**config.mk**
```make
export PLATFORM = ihp-sg13g2
export DESIGN_NAME = stream_mux2_rr
export DESIGN_NICKNAME = d
export VERILOG_FILES = /design/src/rtl/stream_mux2_rr.sv
export SDC_FILE = /design/constraint.sdc
export NUM_CORES = 1
export LEC_CHECK = 0
export ABC_AREA = 1
export BUFFER_PORTS_ARGS = -buffer_cell sg13g2_buf_2
export CORE_UTILIZATION = 51
export CTS_CLUSTER_SIZE = 8
export DETAILED_ROUTE_END_ITERATION = 8
export PLACE_DENSITY = 0.78
export SYNTH_ARGS = -nofsm -noshare
export SYNTH_HDL_FRONTEND = slang
export SYNTH_SLANG_ARGS = --single-unit
```
**constraint.sdc**
```tcl
create_clock -name clk -period 1.2 [get_ports clk]
set_input_delay 0.18 -clock clk [delete_from_list [all_inputs] [get_ports clk]]
set_output_delay 0.18 -clock clk [all_outputs]
set_load 0.05 [all_outputs]
```
**src/rtl/stream_mux2_rr.sv**
```systemverilog
// Two-source round-robin stream merge into one registered output word tagged with its source index.
// Latency: one cycle. Backpressure: out_valid & !out_ready drops both input readys, and the held word stays stable.
module stream_mux2_rr #(
    parameter int WIDTH = 8,
    parameter int CNT_W = 8
) (
    input  logic             clk,
    input  logic             rst,
    input  logic [WIDTH-1:0] i0_data,
    input  logic             i0_valid,
    output logic             i0_ready,
    input  logic [WIDTH-1:0] i1_data,
    input  logic             i1_valid,
    output logic             i1_ready,
    output logic [WIDTH-1:0] out_data,
    output logic             out_sel,
    output logic             out_valid,
    input  logic             out_ready,
    output logic [CNT_W-1:0] cnt0,
    output logic [CNT_W-1:0] cnt1
);

    typedef struct packed {
        logic             sel;
        logic [WIDTH-1:0] data;
    } word_t;

    typedef enum logic {
        EMPTY = 1'b0,
        FULL  = 1'b1
    } state_t;

    localparam logic [CNT_W-1:0] CNT_MAX = '1;

    state_t           state;
    state_t           state_nxt;
    word_t            word_q;
    word_t            word_nxt;
    logic             last_grant;
    logic             last_grant_nxt;
    logic             load;
    logic             grant;
    logic             take0;
    logic             take1;
    logic [CNT_W-1:0] cnt0_q;
    logic [CNT_W-1:0] cnt1_q;

    always_ff @(posedge clk) begin
        if (rst) begin
            state      <= EMPTY;
            word_q     <= '0;
            last_grant <= 1'b1;
        end else begin
            state      <= state_nxt;
            word_q     <= word_nxt;
            last_grant <= last_grant_nxt;
        end
    end

    always_comb begin
        load           = (state == EMPTY) || out_ready;
        grant          = ~last_grant;
        state_nxt      = state;
        word_nxt       = word_q;
        last_grant_nxt = last_grant;

        // A lone requester always wins; a tie goes to whoever lost last time.
        if (i0_valid && i1_valid) begin
            grant = ~last_grant;
        end else if (i1_valid) begin
            grant = 1'b1;
        end else if (i0_valid) begin
            grant = 1'b0;
        end

        i0_ready = load && !grant && !rst;
        i1_ready = load &&  grant && !rst;
        take0    = i0_valid && i0_ready;
        take1    = i1_valid && i1_ready;

        if (take0) begin
            state_nxt      = FULL;
            word_nxt       = '{sel: 1'b0, data: i0_data};
            last_grant_nxt = 1'b0;
        end else if (take1) begin
            state_nxt      = FULL;
            word_nxt       = '{sel: 1'b1, data: i1_data};
            last_grant_nxt = 1'b1;
        end else if (load) begin
            state_nxt = EMPTY;
        end
    end

    // Statistics counters stick at all-ones rather than wrapping.
    always_ff @(posedge clk) begin
        if (rst) begin
            cnt0_q <= '0;
            cnt1_q <= '0;
        end else begin
            if (take0 && (cnt0_q != CNT_MAX)) begin
                cnt0_q <= cnt0_q + 1'b1;
            end
            if (take1 && (cnt1_q != CNT_MAX)) begin
                cnt1_q <= cnt1_q + 1'b1;
            end
        end
    end

    assign out_valid = (state == FULL);
    assign out_data  = word_q.data;
    assign out_sel   = word_q.sel;
    assign cnt0      = cnt0_q;
    assign cnt1      = cnt1_q;

endmodule

```
==> flow_summary.html, run 1 <==
<table>
<tr><th>Metric</th><th>Value</th></tr>
<tr><th colspan="2">STA</th></tr>
<tr><td>Final number of setup-violating endpoints</td><td>0</td></tr>
<tr><td>Setup repair after global routing missed its margin</td><td>false</td></tr>
<tr><td>Worst hold margin</td><td>0.169 ns</td></tr>
<tr><td>Peak clock frequency supported by timing</td><td>900 MHz</td></tr>
<tr><td>Transition time at the pin with the least slew margin</td><td>0.179 ns</td></tr>
<tr><td>Setup slack of the critical path after layout</td><td>0.0890 ns</td></tr>
<tr><td>Final period utilization</td><td>92.6%</td></tr>
<tr><td>Endpoints failing hold</td><td>0</td></tr>
<tr><td>Max Transition Viols Final</td><td>0</td></tr>
<tr><td>Setup Skew</td><td>0.00370 ns</td></tr>
<tr><td>Max transition margin</td><td>92.9%</td></tr>
<tr><td>Number of max-fanout violations in the final report</td><td>0</td></tr>
<tr><td>Min Tclk post-route</td><td>1.11 ns</td></tr>
<tr><th colspan="2">Logic synthesis</th></tr>
<tr><td>Warning count from the yosys run</td><td>1</td></tr>
<tr><td>Mapped cell area</td><td>2490 sq um</td></tr>
<tr><td>Post-synthesis area per instance</td><td>15.6 sq um</td></tr>
<tr><td>Most instantiated flip-flop cell in the synthesis netlist</td><td>dfrbpq_1</td></tr>
<tr><td>Synth unique cells</td><td>23</td></tr>
<tr><td>Synth Register Bits</td><td>27</td></tr>
<tr><td>Number of instances in the synthesized netlist</td><td>159</td></tr>
<tr><td>Seq/Total Area, Yosys</td><td>53.2%</td></tr>
<tr><th colspan="2">Cells and area</th></tr>
<tr><td>Commonest cells after routing, fill and taps aside</td><td>56 x buf_2, 27 x tiehi, 22 x nor2_1, 22 x dfrbpq_1</td></tr>
<tr><td>Final cell utilization of the core</td><td>70.4%</td></tr>
<tr><td>Non-Filler Instances</td><td>256</td></tr>
<tr><td>Final #Nets</td><td>276</td></tr>
<tr><td>Synthesis-to-finish area growth</td><td>33.1%</td></tr>
<tr><td>Fraction of layout cells with a size suffix above 1</td><td>29.3%</td></tr>
<tr><td>Leading cell type in the layout, fill and taps excluded</td><td>buf_2</td></tr>
<tr><td>Total inserted antenna cells</td><td>0</td></tr>
<tr><td>Fill cell count</td><td>239</td></tr>
<tr><th colspan="2">Critical path</th></tr>
<tr><td>Critical path's slowest cell</td><td>dfrbpq_2</td></tr>
<tr><td>Timing startpoint of the critical path</td><td>cnt1[2]</td></tr>
<tr><td>Worst EP arrival</td><td>1.22 ns</td></tr>
<tr><td>Worst Reg-to-Reg Cells</td><td>9</td></tr>
<tr><td>Worst R2R Start</td><td>cnt1[2]</td></tr>
<tr><td>Kind of end point of the critical path</td><td>flip-flop</td></tr>
<tr><td>Capturing instance or port of the critical path</td><td>cnt1[1]</td></tr>
<tr><td>Capture instance of the worst register-to-register path</td><td>cnt1[1]</td></tr>
<tr><td>Register-to-register setup slack</td><td>0.09 ns</td></tr>
<tr><td>Crit path max fanout</td><td>7</td></tr>
<tr><td>Kind of critical path</td><td>reg2reg</td></tr>
<tr><td>Delay of the slowest critical-path stage</td><td>0.21 ns</td></tr>
<tr><td>Critical path required time</td><td>1.31 ns</td></tr>
<tr><td>Cell breakdown of the critical path</td><td>nand3_1, nor2b_2, nand2_2, nor2_2, nand2b_1, nand2_2, nor2b_1, nor2_1, nor2_1</td></tr>
<tr><td>Worst setup SP type</td><td>flip-flop</td></tr>
<tr><th colspan="2">Power and ir drop</th></tr>
<tr><td>Final Total Pwr</td><td>0.00178 W</td></tr>
<tr><td>Peak VDD IR</td><td>6.73 mV</td></tr>
<tr><td>Total leakage power</td><td>102 nW</td></tr>
<tr><td>Power density normalized to cell area</td><td>537 nW/um^2</td></tr>
<tr><th colspan="2">Clocking</th></tr>
<tr><td>CTS clock-pin slew for the worst setup and hold paths</td><td>0.07 ns</td></tr>
<tr><td>Count of hold-fix buffers inserted at cts</td><td>0</td></tr>
<tr><td>Clock tree from TritonCTS</td><td>built</td></tr>
<tr><td>CTS Buf Count</td><td>5</td></tr>
<tr><td>CTS root buffer</td><td>buf_2</td></tr>
<tr><td>Clock latency on the worst-skew pair</td><td>0.22 ns</td></tr>
<tr><td>Number of levels the H-tree was split into</td><td>2</td></tr>
<tr><td>Clock sinks</td><td>27</td></tr>
<tr><td>Maximum count of clock buffers along a single path</td><td>2</td></tr>
<tr><th colspan="2">Detailed routing</th></tr>
<tr><td>Number of nets with antenna violations after detailed routing</td><td>0</td></tr>
<tr><td>Routed Metal2 length</td><td>2740 um</td></tr>
<tr><td>Wirelength per Cell</td><td>19.7 um</td></tr>
<tr><td>Wire length on Metal4</td><td>109 um</td></tr>
<tr><td>Number of iterations in the first detailed-routing pass</td><td>4</td></tr>
<tr><td>Mean number of vias per cell</td><td>5.10</td></tr>
<tr><td>Number of remaining DRC errors</td><td>0</td></tr>
<tr><td>Metal3 Wirelength</td><td>2200 um</td></tr>
<tr><td>DRC violation total after the first TritonRoute iteration</td><td>104</td></tr>
<tr><td>Via total after detailed routing</td><td>1305</td></tr>
<tr><td>Wire length after detailed routing</td><td>5050 um</td></tr>
<tr><th colspan="2">Place</th></tr>
<tr><td>Dpl cells</td><td>241</td></tr>
<tr><td>Weighted congestion reported at the end of routability-driven placement</td><td>0.575</td></tr>
<tr><td>Count of input and output buffers</td><td>48</td></tr>
<tr><td>Worst setup slack before clock tree synthesis</td><td>-0.138 ns</td></tr>
<tr><td>DPL Wire Length</td><td>3950 um</td></tr>
<tr><th colspan="2">Global route</th></tr>
<tr><td>Total track usage</td><td>6.73%</td></tr>
<tr><td>Largest net degree at the start of global routing</td><td>9</td></tr>
<tr><td>Global-route wire length before repair</td><td>7960 um</td></tr>
<tr><td>Vias in the first global route</td><td>1335</td></tr>
<tr><td>Gr ovfl total</td><td>0</td></tr>
<tr><td>Initial antenna violation count</td><td>0</td></tr>
<tr><th colspan="2">Worst hold path</th></tr>
<tr><td>Type of the worst min-delay path</td><td>in2reg</td></tr>
<tr><th colspan="2">Die</th></tr>
<tr><td>Placeable core region</td><td>4700 sq um</td></tr>
<tr><td>Total number of tap cells</td><td>0</td></tr>
<tr><td>Vert. Die Dim</td><td>105 um</td></tr>
<tr><td>Number of rows created at floorplan</td><td>18</td></tr>
<tr><td>Ports placed on the boundary</td><td>49</td></tr>
<tr><td>Initial cell density of the core</td><td>52.9%</td></tr>
<tr><td>X dimension of the die</td><td>105 um</td></tr>
<tr><td>Total die area</td><td>11000 sq um</td></tr>
<tr><th colspan="2">Flow run</th></tr>
<tr><td>Max-cap violation count</td><td>0</td></tr>
<tr><th colspan="2">Outcome</th></tr>
<tr><td>Run status</td><td>completed</td></tr>
</table>
==> what timing repair did <==
item                                    4_1_cts  5_1_grt
resized for setup                             1        8
setup buffers                                 1        6
pin swaps                                     1        4
cloned                                        0        0
endpoints found under the setup margin       13       21
==> how the worst min path moves through the flow <==
stage / start / to / depth (start not counted)
after global placement: out_data[6] / out_data[6] / 2
after CTS: i0_data[4] / out_data[4] / 3
after floorplan: i0_data[0] / out_data[0] / 2
after detailed placement: out_data[6] / out_data[6] / 2
after global routing: out_ready / out_valid / 3
final: i0_data[6] / out_data[6] / 3
==> flip-flops by register name, indices dropped and copies added (netlist names) <==
signal      count
out_data        8
cnt1            8
out_sel         1
out_valid       1
last_grant      1
cnt0            8
==> layout make-up <==
| cell class | count | area (sq um) | area share [%] |
|---|---|---|---|
| Clock inverter | 1 | 5.44 | 0.164 |
| Sequential cell | 27 | 1330 | 40.2 |
| Timing Repair Buffer | 69 | 610 | 18.4 |
| Inverter | 10 | 56.2 | 1.70 |
| Tie cell | 27 | 196 | 5.92 |
| Multi-Input combinational cell | 115 | 1050 | 31.8 |
| Clock buffer | 7 | 59.9 | 1.81 |
==> critical path, delay by kind of cell, from the launching register on <==
kind / cells / cell delay, ns
and+or+nand+nor: 9 / 0.78
DFF: 1 / 0.21
==> cell families after synthesis <==
| kind of cell | share of synthesized area [%] |
|---|---|
| simple gates | 25.6 |
| compound gates | 13.0 |
| xor+xnor | 2.92 |
| flops | 53.2 |
| other cells | 0.292 |
| buf+inv | 5.03 |
==> through the flow <==
stage	instance area, sq um	TNS [ns]
3_5_place_dp	3150	-1.10
3_3_place_gp	3150	0
6_report	3310	0
5_1_grt	3310	0
4_1_cts	3240	0
2_1_floorplan	2680	0
==> synth_stat cells (3+ instances only) <==
library cell	number	share of area, %
nor2_1	22	6.4
nand2_1	23	6.7
inv_1	9	2.0
o21ai_1	5	1.8
nor2_2	3	1.3
buf_4	3	1.8
nand3_1	15	5.5
a22oi_1	8	3.5
xnor2_1	4	2.3
a21oi_1	21	7.7
nand2b_1	3	1.1
dfrbpq_1	27	53
==> metal layers <==
layer	part of all wire, %	GRT usage, %
Metal2	54	17.5
Metal3	44	10.3
Metal4	2.2	0
Metal5	0	0
==> power breakdown <==
part           switching (W)  internal, W
sequential         0.0000160      0.00125
clock               0.000185     0.000105
combinational       0.000148    0.0000766
total               0.000349      0.00143
No activity file was read; power rests on OpenSTA's default activity.
==> inputs of run 2 (changes only) <==
ABC_AREA = 0   (was 1)
PLACE_DENSITY = 0.77   (was 0.78)
==> flow_summary.html, run 2 <==
<table>
<tr><th>Metric</th><th>Value</th></tr>
<tr><th colspan="2">Outcome</th></tr>
<tr><td>Run status</td><td>completed</td></tr>
<tr><th colspan="2">STA</th></tr>
<tr><td>Setup total negative slack</td><td>0 ns (unchanged)</td></tr>
<tr><td>Setup slack of the critical path after layout</td><td>0.119 ns (+0.0296 ns)</td></tr>
<tr><td>Setup repair after global routing missed its margin</td><td>false</td></tr>
<tr><td>Endpoints failing hold</td><td>0 (unchanged)</td></tr>
<tr><td>Min Tclk post-route</td><td>1.08 ns (-0.0296 ns)</td></tr>
<tr><td>Max transition margin</td><td>85.8% (-7.1 points)</td></tr>
<tr><td>Peak clock frequency supported by timing</td><td>925 MHz (+2.7%)</td></tr>
<tr><td>Setup Skew</td><td>0.00456 ns (+0.000854 ns)</td></tr>
<tr><td>Max Transition Viols Final</td><td>0 (unchanged)</td></tr>
<tr><td>Number of max-fanout violations in the final report</td><td>0 (unchanged)</td></tr>
<tr><td>Final number of setup-violating endpoints</td><td>0 (unchanged)</td></tr>
<tr><td>Final period utilization</td><td>90.1% (-2.5 points)</td></tr>
<tr><td>Transition time at the pin with the least slew margin</td><td>0.356 ns (+0.177 ns)</td></tr>
<tr><th colspan="2">Worst hold path</th></tr>
<tr><td>Type of the worst min-delay path</td><td>in2reg</td></tr>
<tr><th colspan="2">Cells and area</th></tr>
<tr><td>Leading cell type in the layout, fill and taps excluded</td><td>buf_2</td></tr>
<tr><td>Fill cell count</td><td>241 (+0.84%)</td></tr>
<tr><td>Post-route cell area</td><td>3270 sq um (-1.2%)</td></tr>
<tr><td>Final #Nets</td><td>262 (-5.1%)</td></tr>
<tr><td>Synthesis-to-finish area growth</td><td>27.1%</td></tr>
<tr><td>Total inserted antenna cells</td><td>0 (unchanged)</td></tr>
<tr><td>Commonest cells after routing, fill and taps aside</td><td>48 x buf_2, 27 x dfrbpq_1, 27 x tiehi</td></tr>
<tr><td>Fraction of layout cells with a size suffix above 1</td><td>24.6% (-4.7 points)</td></tr>
<tr><td>Final cell utilization of the core</td><td>68.1% (-2.3 points)</td></tr>
<tr><th colspan="2">Logic synthesis</th></tr>
<tr><td>Synth Register Bits</td><td>27 (unchanged)</td></tr>
<tr><td>Dominant cells by area after synthesis</td><td>dfrbpq_1 51%, o21ai_1 4.6%, a21oi_1 4.2%</td></tr>
<tr><td>Leading post-synthesis cells by instance count</td><td>27 x dfrbpq_1, 18 x inv_1, 13 x o21ai_1</td></tr>
<tr><td>Most instantiated flip-flop cell in the synthesis netlist</td><td>dfrbpq_1</td></tr>
<tr><td>Number of instances in the synthesized netlist</td><td>157 (-1.3%)</td></tr>
<tr><td>Most repeated cell in the gate-level netlist after synthesis</td><td>dfrbpq_1</td></tr>
<tr><td>Mapped cell area</td><td>2570 sq um (+3.5%)</td></tr>
<tr><td>Biggest area consumer among synthesized cells</td><td>dfrbpq_1</td></tr>
<tr><td>Synth top area share</td><td>51.4% (-1.8 points)</td></tr>
<tr><td>Seq/Total Area, Yosys</td><td>51.4% (-1.8 points)</td></tr>
<tr><td>Warning count from the yosys run</td><td>1 (unchanged)</td></tr>
<tr><td>Synth unique cells</td><td>31 (+35%)</td></tr>
<tr><td>Post-synthesis area per instance</td><td>16.4 sq um (+4.8%)</td></tr>
<tr><th colspan="2">Clocking</th></tr>
<tr><td>Maximum count of clock buffers along a single path</td><td>2 (unchanged)</td></tr>
<tr><td>CTS Buf Count</td><td>5 (unchanged)</td></tr>
<tr><td>CTS clock-pin slew for the worst setup and hold paths</td><td>0.05 ns (-0.02 ns)</td></tr>
<tr><td>Setup Fix Bufs, Post-CTS</td><td>0 (-1)</td></tr>
<tr><td>Count of hold-fix buffers inserted at cts</td><td>0 (unchanged)</td></tr>
<tr><td>CTS root buffer</td><td>buf_4</td></tr>
<tr><td>Clock latency on the worst-skew pair</td><td>0.20 ns (-0.02 ns)</td></tr>
<tr><td>Number of levels the H-tree was split into</td><td>2 (unchanged)</td></tr>
<tr><td>Number of gates given a new drive strength after cts</td><td>0 (-1)</td></tr>
<tr><td>Clock sinks</td><td>27 (unchanged)</td></tr>
<tr><td>Clock tree from TritonCTS</td><td>built</td></tr>
<tr><th colspan="2">Die</th></tr>
<tr><td>Total number of tap cells</td><td>0 (unchanged)</td></tr>
<tr><td>Number of rows created at floorplan</td><td>18 (unchanged)</td></tr>
<tr><td>X dimension of the die</td><td>106 um (+1.2%)</td></tr>
<tr><td>Ports placed on the boundary</td><td>49 (unchanged)</td></tr>
<tr><td>Initial cell density of the core</td><td>53.6% (+0.73 points)</td></tr>
<tr><td>Total die area</td><td>11200 sq um (+2.3%)</td></tr>
<tr><td>Vert. Die Dim</td><td>106 um (+1.2%)</td></tr>
<tr><td>Placeable core region</td><td>4800 sq um (+2.1%)</td></tr>
<tr><th colspan="2">Detailed routing</th></tr>
<tr><td>Wire length after detailed routing</td><td>5040 um (-0.14%)</td></tr>
<tr><td>Number of nets with antenna violations after detailed routing</td><td>0 (unchanged)</td></tr>
<tr><td>Mean number of vias per cell</td><td>5.39 (+5.8%)</td></tr>
<tr><td>Number of remaining DRC errors</td><td>0 (unchanged)</td></tr>
<tr><td>Metal3 Wirelength</td><td>2230 um (+1.7%)</td></tr>
<tr><td>DRC violation total after the first TritonRoute iteration</td><td>54 (-48%)</td></tr>
<tr><td>Wirelength per Cell</td><td>21.0 um (+6.5%)</td></tr>
<tr><td>Via total after detailed routing</td><td>1294 (-0.84%)</td></tr>
<tr><td>Routed Metal2 length</td><td>2650 um (-3.2%)</td></tr>
<tr><td>Wire length on Metal4</td><td>152 um (+39%)</td></tr>
<tr><td>Number of iterations in the first detailed-routing pass</td><td>4 (unchanged)</td></tr>
<tr><th colspan="2">Critical path</th></tr>
<tr><td>Critical path's slowest cell</td><td>and4_1</td></tr>
<tr><td>Cell breakdown of the critical path</td><td>nand2b_1, and4_1, buf_1, nand3_1, mux2_1</td></tr>
<tr><td>Crit path max fanout</td><td>7 (unchanged)</td></tr>
<tr><td>Worst setup SP type</td><td>flip-flop</td></tr>
<tr><td>Kind of end point of the critical path</td><td>flip-flop</td></tr>
<tr><td>Largest delay contributor family on the critical path</td><td>simple AND/OR/NAND/NOR gates</td></tr>
<tr><td>Kind of critical path</td><td>reg2reg</td></tr>
<tr><td>Worst EP arrival</td><td>1.16 ns (-0.06 ns)</td></tr>
<tr><td>Critical path required time</td><td>1.28 ns (-0.03 ns)</td></tr>
<tr><td>Critical path buffers and inverters</td><td>1 (+1)</td></tr>
<tr><td>Delay of the slowest critical-path stage</td><td>0.25 ns (+0.04 ns)</td></tr>
<tr><th colspan="2">Place</th></tr>
<tr><td>Weighted congestion reported at the end of routability-driven placement</td><td>0.531 (-7.7%)</td></tr>
<tr><td>Count of input and output buffers</td><td>48 (unchanged)</td></tr>
<tr><td>DPL Wire Length</td><td>4130 um (+4.6%)</td></tr>
<tr><td>Worst setup slack before clock tree synthesis</td><td>0.0895 ns (+0.228 ns)</td></tr>
<tr><td>Area after detailed placement</td><td>3190 sq um (+1.3%)</td></tr>
<tr><th colspan="2">Flow run</th></tr>
<tr><td>Max-cap violation count</td><td>0 (unchanged)</td></tr>
<tr><th colspan="2">Global route</th></tr>
<tr><td>Global-route wire length before repair</td><td>7950 um (-0.19%)</td></tr>
<tr><td>Initial antenna violation count</td><td>0 (unchanged)</td></tr>
<tr><td>Vias in the first global route</td><td>1268 (-5.0%)</td></tr>
<tr><td>Total track usage</td><td>6.53% (-0.20 points)</td></tr>
<tr><td>Largest net degree at the start of global routing</td><td>9 (unchanged)</td></tr>
<tr><td>Gr ovfl total</td><td>0 (unchanged)</td></tr>
<tr><th colspan="2">Power and ir drop</th></tr>
<tr><td>Peak VDD IR</td><td>8.93 mV (+33%)</td></tr>
<tr><td>Total leakage power</td><td>112 nW (+9.7%)</td></tr>
<tr><td>Power density normalized to cell area</td><td>565 nW/um^2 (+5.3%)</td></tr>
<tr><td>Final Total Pwr</td><td>0.00185 W (+4.0%)</td></tr>
</table>
[run 2: logic make-up after synthesis]
group	Yosys count	synth area share (%)
other	1	0.282
DFF	27	51.4
muxes	5	3.52
and+or+nand+nor	62	23.3
buffers and inverters	26	7.75
AOI/OAI and AO/OA	36	13.7
[run 2: cell type report]
cell class	count	area (sq um)	area share [%]
clock buffer	5	72.6	2.22
clock inverter	1	5.44	0.166
inverter	19	105	3.22
multi-input combinational	103	1050	31.9
sequential	27	1320	40.4
tie	27	196	5.99
timing repair buffer	58	524	16.0
[run 2: worst reg2reg max path, stage by stage (launching register included)]
cell and delay (ns):
dfrbpq_1 0.22, nand2b_1 0.09, and4_1 0.25, buf_1 0.14, nand3_1 0.11, mux2_1 0.15
[run 2: worst paths after layout]
check / depth (start not counted) / endpoint / slack [ns] / startpoint
max: 5 / cnt0[6] / 0.12 / last_grant
min: 3 / out_data[4] / 0.15 / i1_data[4]
max reg2reg: 5 / cnt0[6] / 0.12 / last_grant
min reg2reg: 2 / out_sel / 0.31 / out_sel
[run 2: metrics by stage]
| stage | instances | hold WS [ns] |
|---|---|---|
| after global routing | 240 | 0.143 |
| after detailed placement | 234 | 0.298 |
| after floorplan | 183 | 0.292 |
| after global placement | 234 | 0.294 |
| after CTS | 240 | 0.145 |
| final | 240 | 0.150 |
[run 2: report_power, final]
group          total [W]  internal [W]  switching [W]
registers        0.00128       0.00126      0.0000200
clock network   0.000344      0.000157       0.000187
logic           0.000224     0.0000761       0.000148
[run 2: metal layers]
layer   track usage [%]  up-vias  part of all wire (%)
Metal2             16.7      549                    53
Metal5                0        -                     0
Metal1                -      711                     -
Metal3             10.2       34                    44
Metal4           0.0438        0                   3.0
==> inputs of run 3 (changes only) <==
CORE_UTILIZATION = 40   (was 51)
PLACE_DENSITY = 0.68   (was 0.77)
clock period = 0.95 ns   (was 1.2 ns; I/O delays follow)
==> flow_summary.html, run 3 (same netlist as run 2, synthesis figures left out) <==
<table>
<tr><th>Metric</th><th>Value</th></tr>
<tr><th colspan="2">Outcome</th></tr>
<tr><td>Run status</td><td>finished with violations</td></tr>
<tr><td>Failing checks</td><td>setup timing</td></tr>
<tr><th colspan="2">Clocking</th></tr>
<tr><td>Clock latency on the worst-skew pair</td><td>0.20 ns (about the same)</td></tr>
<tr><td>Maximum count of clock buffers along a single path</td><td>2 (unchanged)</td></tr>
<tr><td>Clock tree from TritonCTS</td><td>built</td></tr>
<tr><td>Clock sinks</td><td>27 (unchanged)</td></tr>
<tr><td>CTS Buf Count</td><td>5 (unchanged)</td></tr>
<tr><td>Count of hold-fix buffers inserted at cts</td><td>0 (unchanged)</td></tr>
<tr><td>Number of levels the H-tree was split into</td><td>2 (unchanged)</td></tr>
<tr><td>CTS root buffer</td><td>buf_4</td></tr>
<tr><td>CTS clock-pin slew for the worst setup and hold paths</td><td>0.05 ns (about the same)</td></tr>
<tr><th colspan="2">Die</th></tr>
<tr><td>Placeable core region</td><td>6020 sq um (+25%)</td></tr>
<tr><td>Total die area</td><td>13300 sq um (+18%)</td></tr>
<tr><td>Initial cell density of the core</td><td>42.7% (-11 points)</td></tr>
<tr><td>Total number of tap cells</td><td>0 (unchanged)</td></tr>
<tr><td>Vert. Die Dim</td><td>115 um (+8.7%)</td></tr>
<tr><td>Number of rows created at floorplan</td><td>20 (+2)</td></tr>
<tr><td>Ports placed on the boundary</td><td>49 (unchanged)</td></tr>
<tr><td>X dimension of the die</td><td>115 um (+8.7%)</td></tr>
<tr><th colspan="2">Cells and area</th></tr>
<tr><td>Total inserted antenna cells</td><td>0 (unchanged)</td></tr>
<tr><td>Fraction of layout cells with a size suffix above 1</td><td>32.3% (+7.8 points)</td></tr>
<tr><td>Leading cell type in the layout, fill and taps excluded</td><td>buf_2</td></tr>
<tr><td>Final #Nets</td><td>289 (+10%)</td></tr>
<tr><td>Non-Filler Instances</td><td>269 (+12%)</td></tr>
<tr><td>Synthesis-to-finish area growth</td><td>41.0%</td></tr>
<tr><td>Fill cell count</td><td>328 (+36%)</td></tr>
<tr><td>Commonest cells after routing, fill and taps aside</td><td>52 x buf_2, 28 x buf_1, 27 x tiehi</td></tr>
<tr><th colspan="2">Critical path</th></tr>
<tr><td>Capture instance of the worst register-to-register path</td><td>cnt0[5]</td></tr>
<tr><td>Critical path buffers and inverters</td><td>3 (+2)</td></tr>
<tr><td>Worst EP arrival</td><td>1.07 ns (-0.09 ns)</td></tr>
<tr><td>Kind of critical path</td><td>reg2reg</td></tr>
<tr><td>Logic depth of the worst setup path including buffers</td><td>7 (+2)</td></tr>
<tr><td>Cell breakdown of the critical path</td><td>buf_1, nand2b_1, and4_1, buf_8, buf_2, and4_1, nor3_1</td></tr>
<tr><td>Largest delay contributor family on the critical path</td><td>simple AND/OR/NAND/NOR gates</td></tr>
<tr><td>Delay of the slowest critical-path stage</td><td>0.19 ns (-0.06 ns)</td></tr>
<tr><td>Worst setup SP type</td><td>flip-flop</td></tr>
<tr><td>Worst Reg-to-Reg Cells</td><td>7 (+2)</td></tr>
<tr><td>Cell type with the highest occurrence count on the critical path</td><td>and4_1</td></tr>
<tr><td>Critical path required time</td><td>1.03 ns (-0.25 ns)</td></tr>
<tr><td>Register-to-register setup slack</td><td>-0.04 ns (-0.16 ns)</td></tr>
<tr><td>Crit path max fanout</td><td>7 (unchanged)</td></tr>
<tr><td>Kind of end point of the critical path</td><td>flip-flop</td></tr>
<tr><td>Critical path's slowest cell</td><td>dfrbpq_2</td></tr>
<tr><td>Worst R2R Start</td><td>last_grant</td></tr>
<tr><th colspan="2">Power and ir drop</th></tr>
<tr><td>Final Total Pwr</td><td>0.00242 W (+31%)</td></tr>
<tr><td>Total leakage power</td><td>169 nW (+51%)</td></tr>
<tr><td>Power density normalized to cell area</td><td>667 nW/um^2 (+18%)</td></tr>
<tr><td>Peak VDD IR</td><td>4.42 mV (-51%)</td></tr>
<tr><th colspan="2">Worst hold path</th></tr>
<tr><td>Hold Crit Start</td><td>i1_data[3]</td></tr>
<tr><td>WHS Path Cells</td><td>3 (unchanged)</td></tr>
<tr><td>Type of the worst min-delay path</td><td>in2reg</td></tr>
<tr><td>Hold Crit Endpoint</td><td>out_data[3]</td></tr>
<tr><th colspan="2">Global route</th></tr>
<tr><td>Total track usage</td><td>5.57% (-0.96 points)</td></tr>
<tr><td>Vias in the first global route</td><td>1443 (+14%)</td></tr>
<tr><td>Gr ovfl total</td><td>0 (unchanged)</td></tr>
<tr><td>Largest net degree at the start of global routing</td><td>9 (unchanged)</td></tr>
<tr><td>Global-route wire length before repair</td><td>8510 um (+7.1%)</td></tr>
<tr><td>Initial antenna violation count</td><td>0 (unchanged)</td></tr>
<tr><th colspan="2">STA</th></tr>
<tr><td>Setup Skew</td><td>0.00123 ns (-0.00333 ns)</td></tr>
<tr><td>Setup total negative slack</td><td>-0.345 ns (-0.345 ns)</td></tr>
<tr><td>Peak clock frequency supported by timing</td><td>1010 MHz (+9.3%)</td></tr>
<tr><td>Max Transition Viols Final</td><td>0 (unchanged)</td></tr>
<tr><td>Min Tclk post-route</td><td>0.990 ns (-0.0916 ns)</td></tr>
<tr><td>Setup slack of the critical path after layout</td><td>-0.0398 ns (-0.158 ns)</td></tr>
<tr><td>Number of max-fanout violations in the final report</td><td>0 (unchanged)</td></tr>
<tr><td>Max transition margin</td><td>91.7% (+5.9 points)</td></tr>
<tr><td>Final period utilization</td><td>104% (+14 points)</td></tr>
<tr><td>Endpoints failing hold</td><td>0 (unchanged)</td></tr>
<tr><td>Setup repair after global routing missed its margin</td><td>true</td></tr>
<tr><td>Transition time at the pin with the least slew margin</td><td>0.207 ns (-0.149 ns)</td></tr>
<tr><td>Worst hold margin</td><td>0.115 ns (-0.0351 ns)</td></tr>
<tr><td>Final number of setup-violating endpoints</td><td>18 (+18)</td></tr>
<tr><th colspan="2">Place</th></tr>
<tr><td>DPL Wire Length</td><td>4300 um (+4.1%)</td></tr>
<tr><td>Count of input and output buffers</td><td>48 (unchanged)</td></tr>
<tr><td>Dpl cells</td><td>256 (+9.4%)</td></tr>
<tr><td>Weighted congestion reported at the end of routability-driven placement</td><td>0.542 (+2.1%)</td></tr>
<tr><th colspan="2">Detailed routing</th></tr>
<tr><td>Mean number of vias per cell</td><td>5.18 (-3.9%)</td></tr>
<tr><td>Wire length on Metal4</td><td>59 um (-61%)</td></tr>
<tr><td>DRC violation total after the first TritonRoute iteration</td><td>36 (-33%)</td></tr>
<tr><td>Number of nets with antenna violations after detailed routing</td><td>0 (unchanged)</td></tr>
<tr><td>Routed Metal2 length</td><td>2930 um (+10%)</td></tr>
<tr><td>Via total after detailed routing</td><td>1394 (+7.7%)</td></tr>
<tr><td>Metal3 Wirelength</td><td>2510 um (+12%)</td></tr>
<tr><td>Number of iterations in the first detailed-routing pass</td><td>4 (unchanged)</td></tr>
<tr><td>Wirelength per Cell</td><td>20.4 um (-2.8%)</td></tr>
<tr><td>Wire length after detailed routing</td><td>5490 um (+9.0%)</td></tr>
<tr><td>Number of remaining DRC errors</td><td>0 (unchanged)</td></tr>
<tr><th colspan="2">Flow run</th></tr>
<tr><td>Max-cap violation count</td><td>0 (unchanged)</td></tr>
</table>
==> run 3: worst max-delay path by stage <==
stage,start,end,slack (ns)
4_1_cts,last_grant,i1_ready,-0.05
3_3_place_gp,out_ready,cnt1[0],-0.01
5_1_grt,last_grant,i0_ready,-0.1
2_1_floorplan,cnt0[0],cnt0[1],-0.04
3_5_place_dp,out_ready,cnt0[2],-0.03
6_report,last_grant,cnt0[5],-0.04
==> run 3: through the flow <==
stage | worst slack, ns | area, sq um | utilization, %
floorplan | -0.0377 | 2790 | -
global placement | -0.0138 | 3420 | 56.8
detailed placement | -0.0322 | 3420 | 56.8
CTS | -0.0506 | 3550 | 59.0
global route | -0.0963 | 3630 | 60.3
finish | -0.0398 | 3630 | 60.3
==> run 3: power breakdown <==
group	total, W	switching [W]	internal [W]
Sequential	0.00162	0.0000197	0.00160
Combinational	0.000337	0.000205	0.000132
Clock	0.000468	0.000246	0.000222
Total	0.00242	0.000471	0.00195
==> run 3: worst reg2reg max path, stage delays in order, from the launching register on <==
cell	delay [ns]
dfrbpq_2	0.19
buf_1	0.07
nand2b_1	0.07
and4_1	0.18
buf_8	0.10
buf_2	0.08
and4_1	0.14
nor3_1	0.04
==> run 3: layout make-up <==
type / count / area [sq um] / share of cell area, %
flip-flops and latches: 27 / 1340 / 37.0
multi-input cells: 103 / 1090 / 29.9
repair buffers: 85 / 807 / 22.2
tie cells: 27 / 196 / 5.40
inverters: 19 / 105 / 2.90
clock buffers: 7 / 87.1 / 2.40
clock inverters: 1 / 5.44 / 0.150
==> run 3: per-layer routing <==
layer / vias up / global-route usage [%] / part of all wire (%)
Metal2: 612 / 13.8 / 53
Metal5: - / 0 / 0
Metal1: 767 / - / -
Metal4: 0 / 0 / 1.1
Metal3: 15 / 9.06 / 46
==> run 3: timing repair <==
action | CTS | global route
endpoints found under the setup margin | 7 | 13
endpoints found under the hold margin | 0 | 0
gates resized for setup | 5 | 11
pin swaps | 3 | 11
setup buffers | 1 | 4
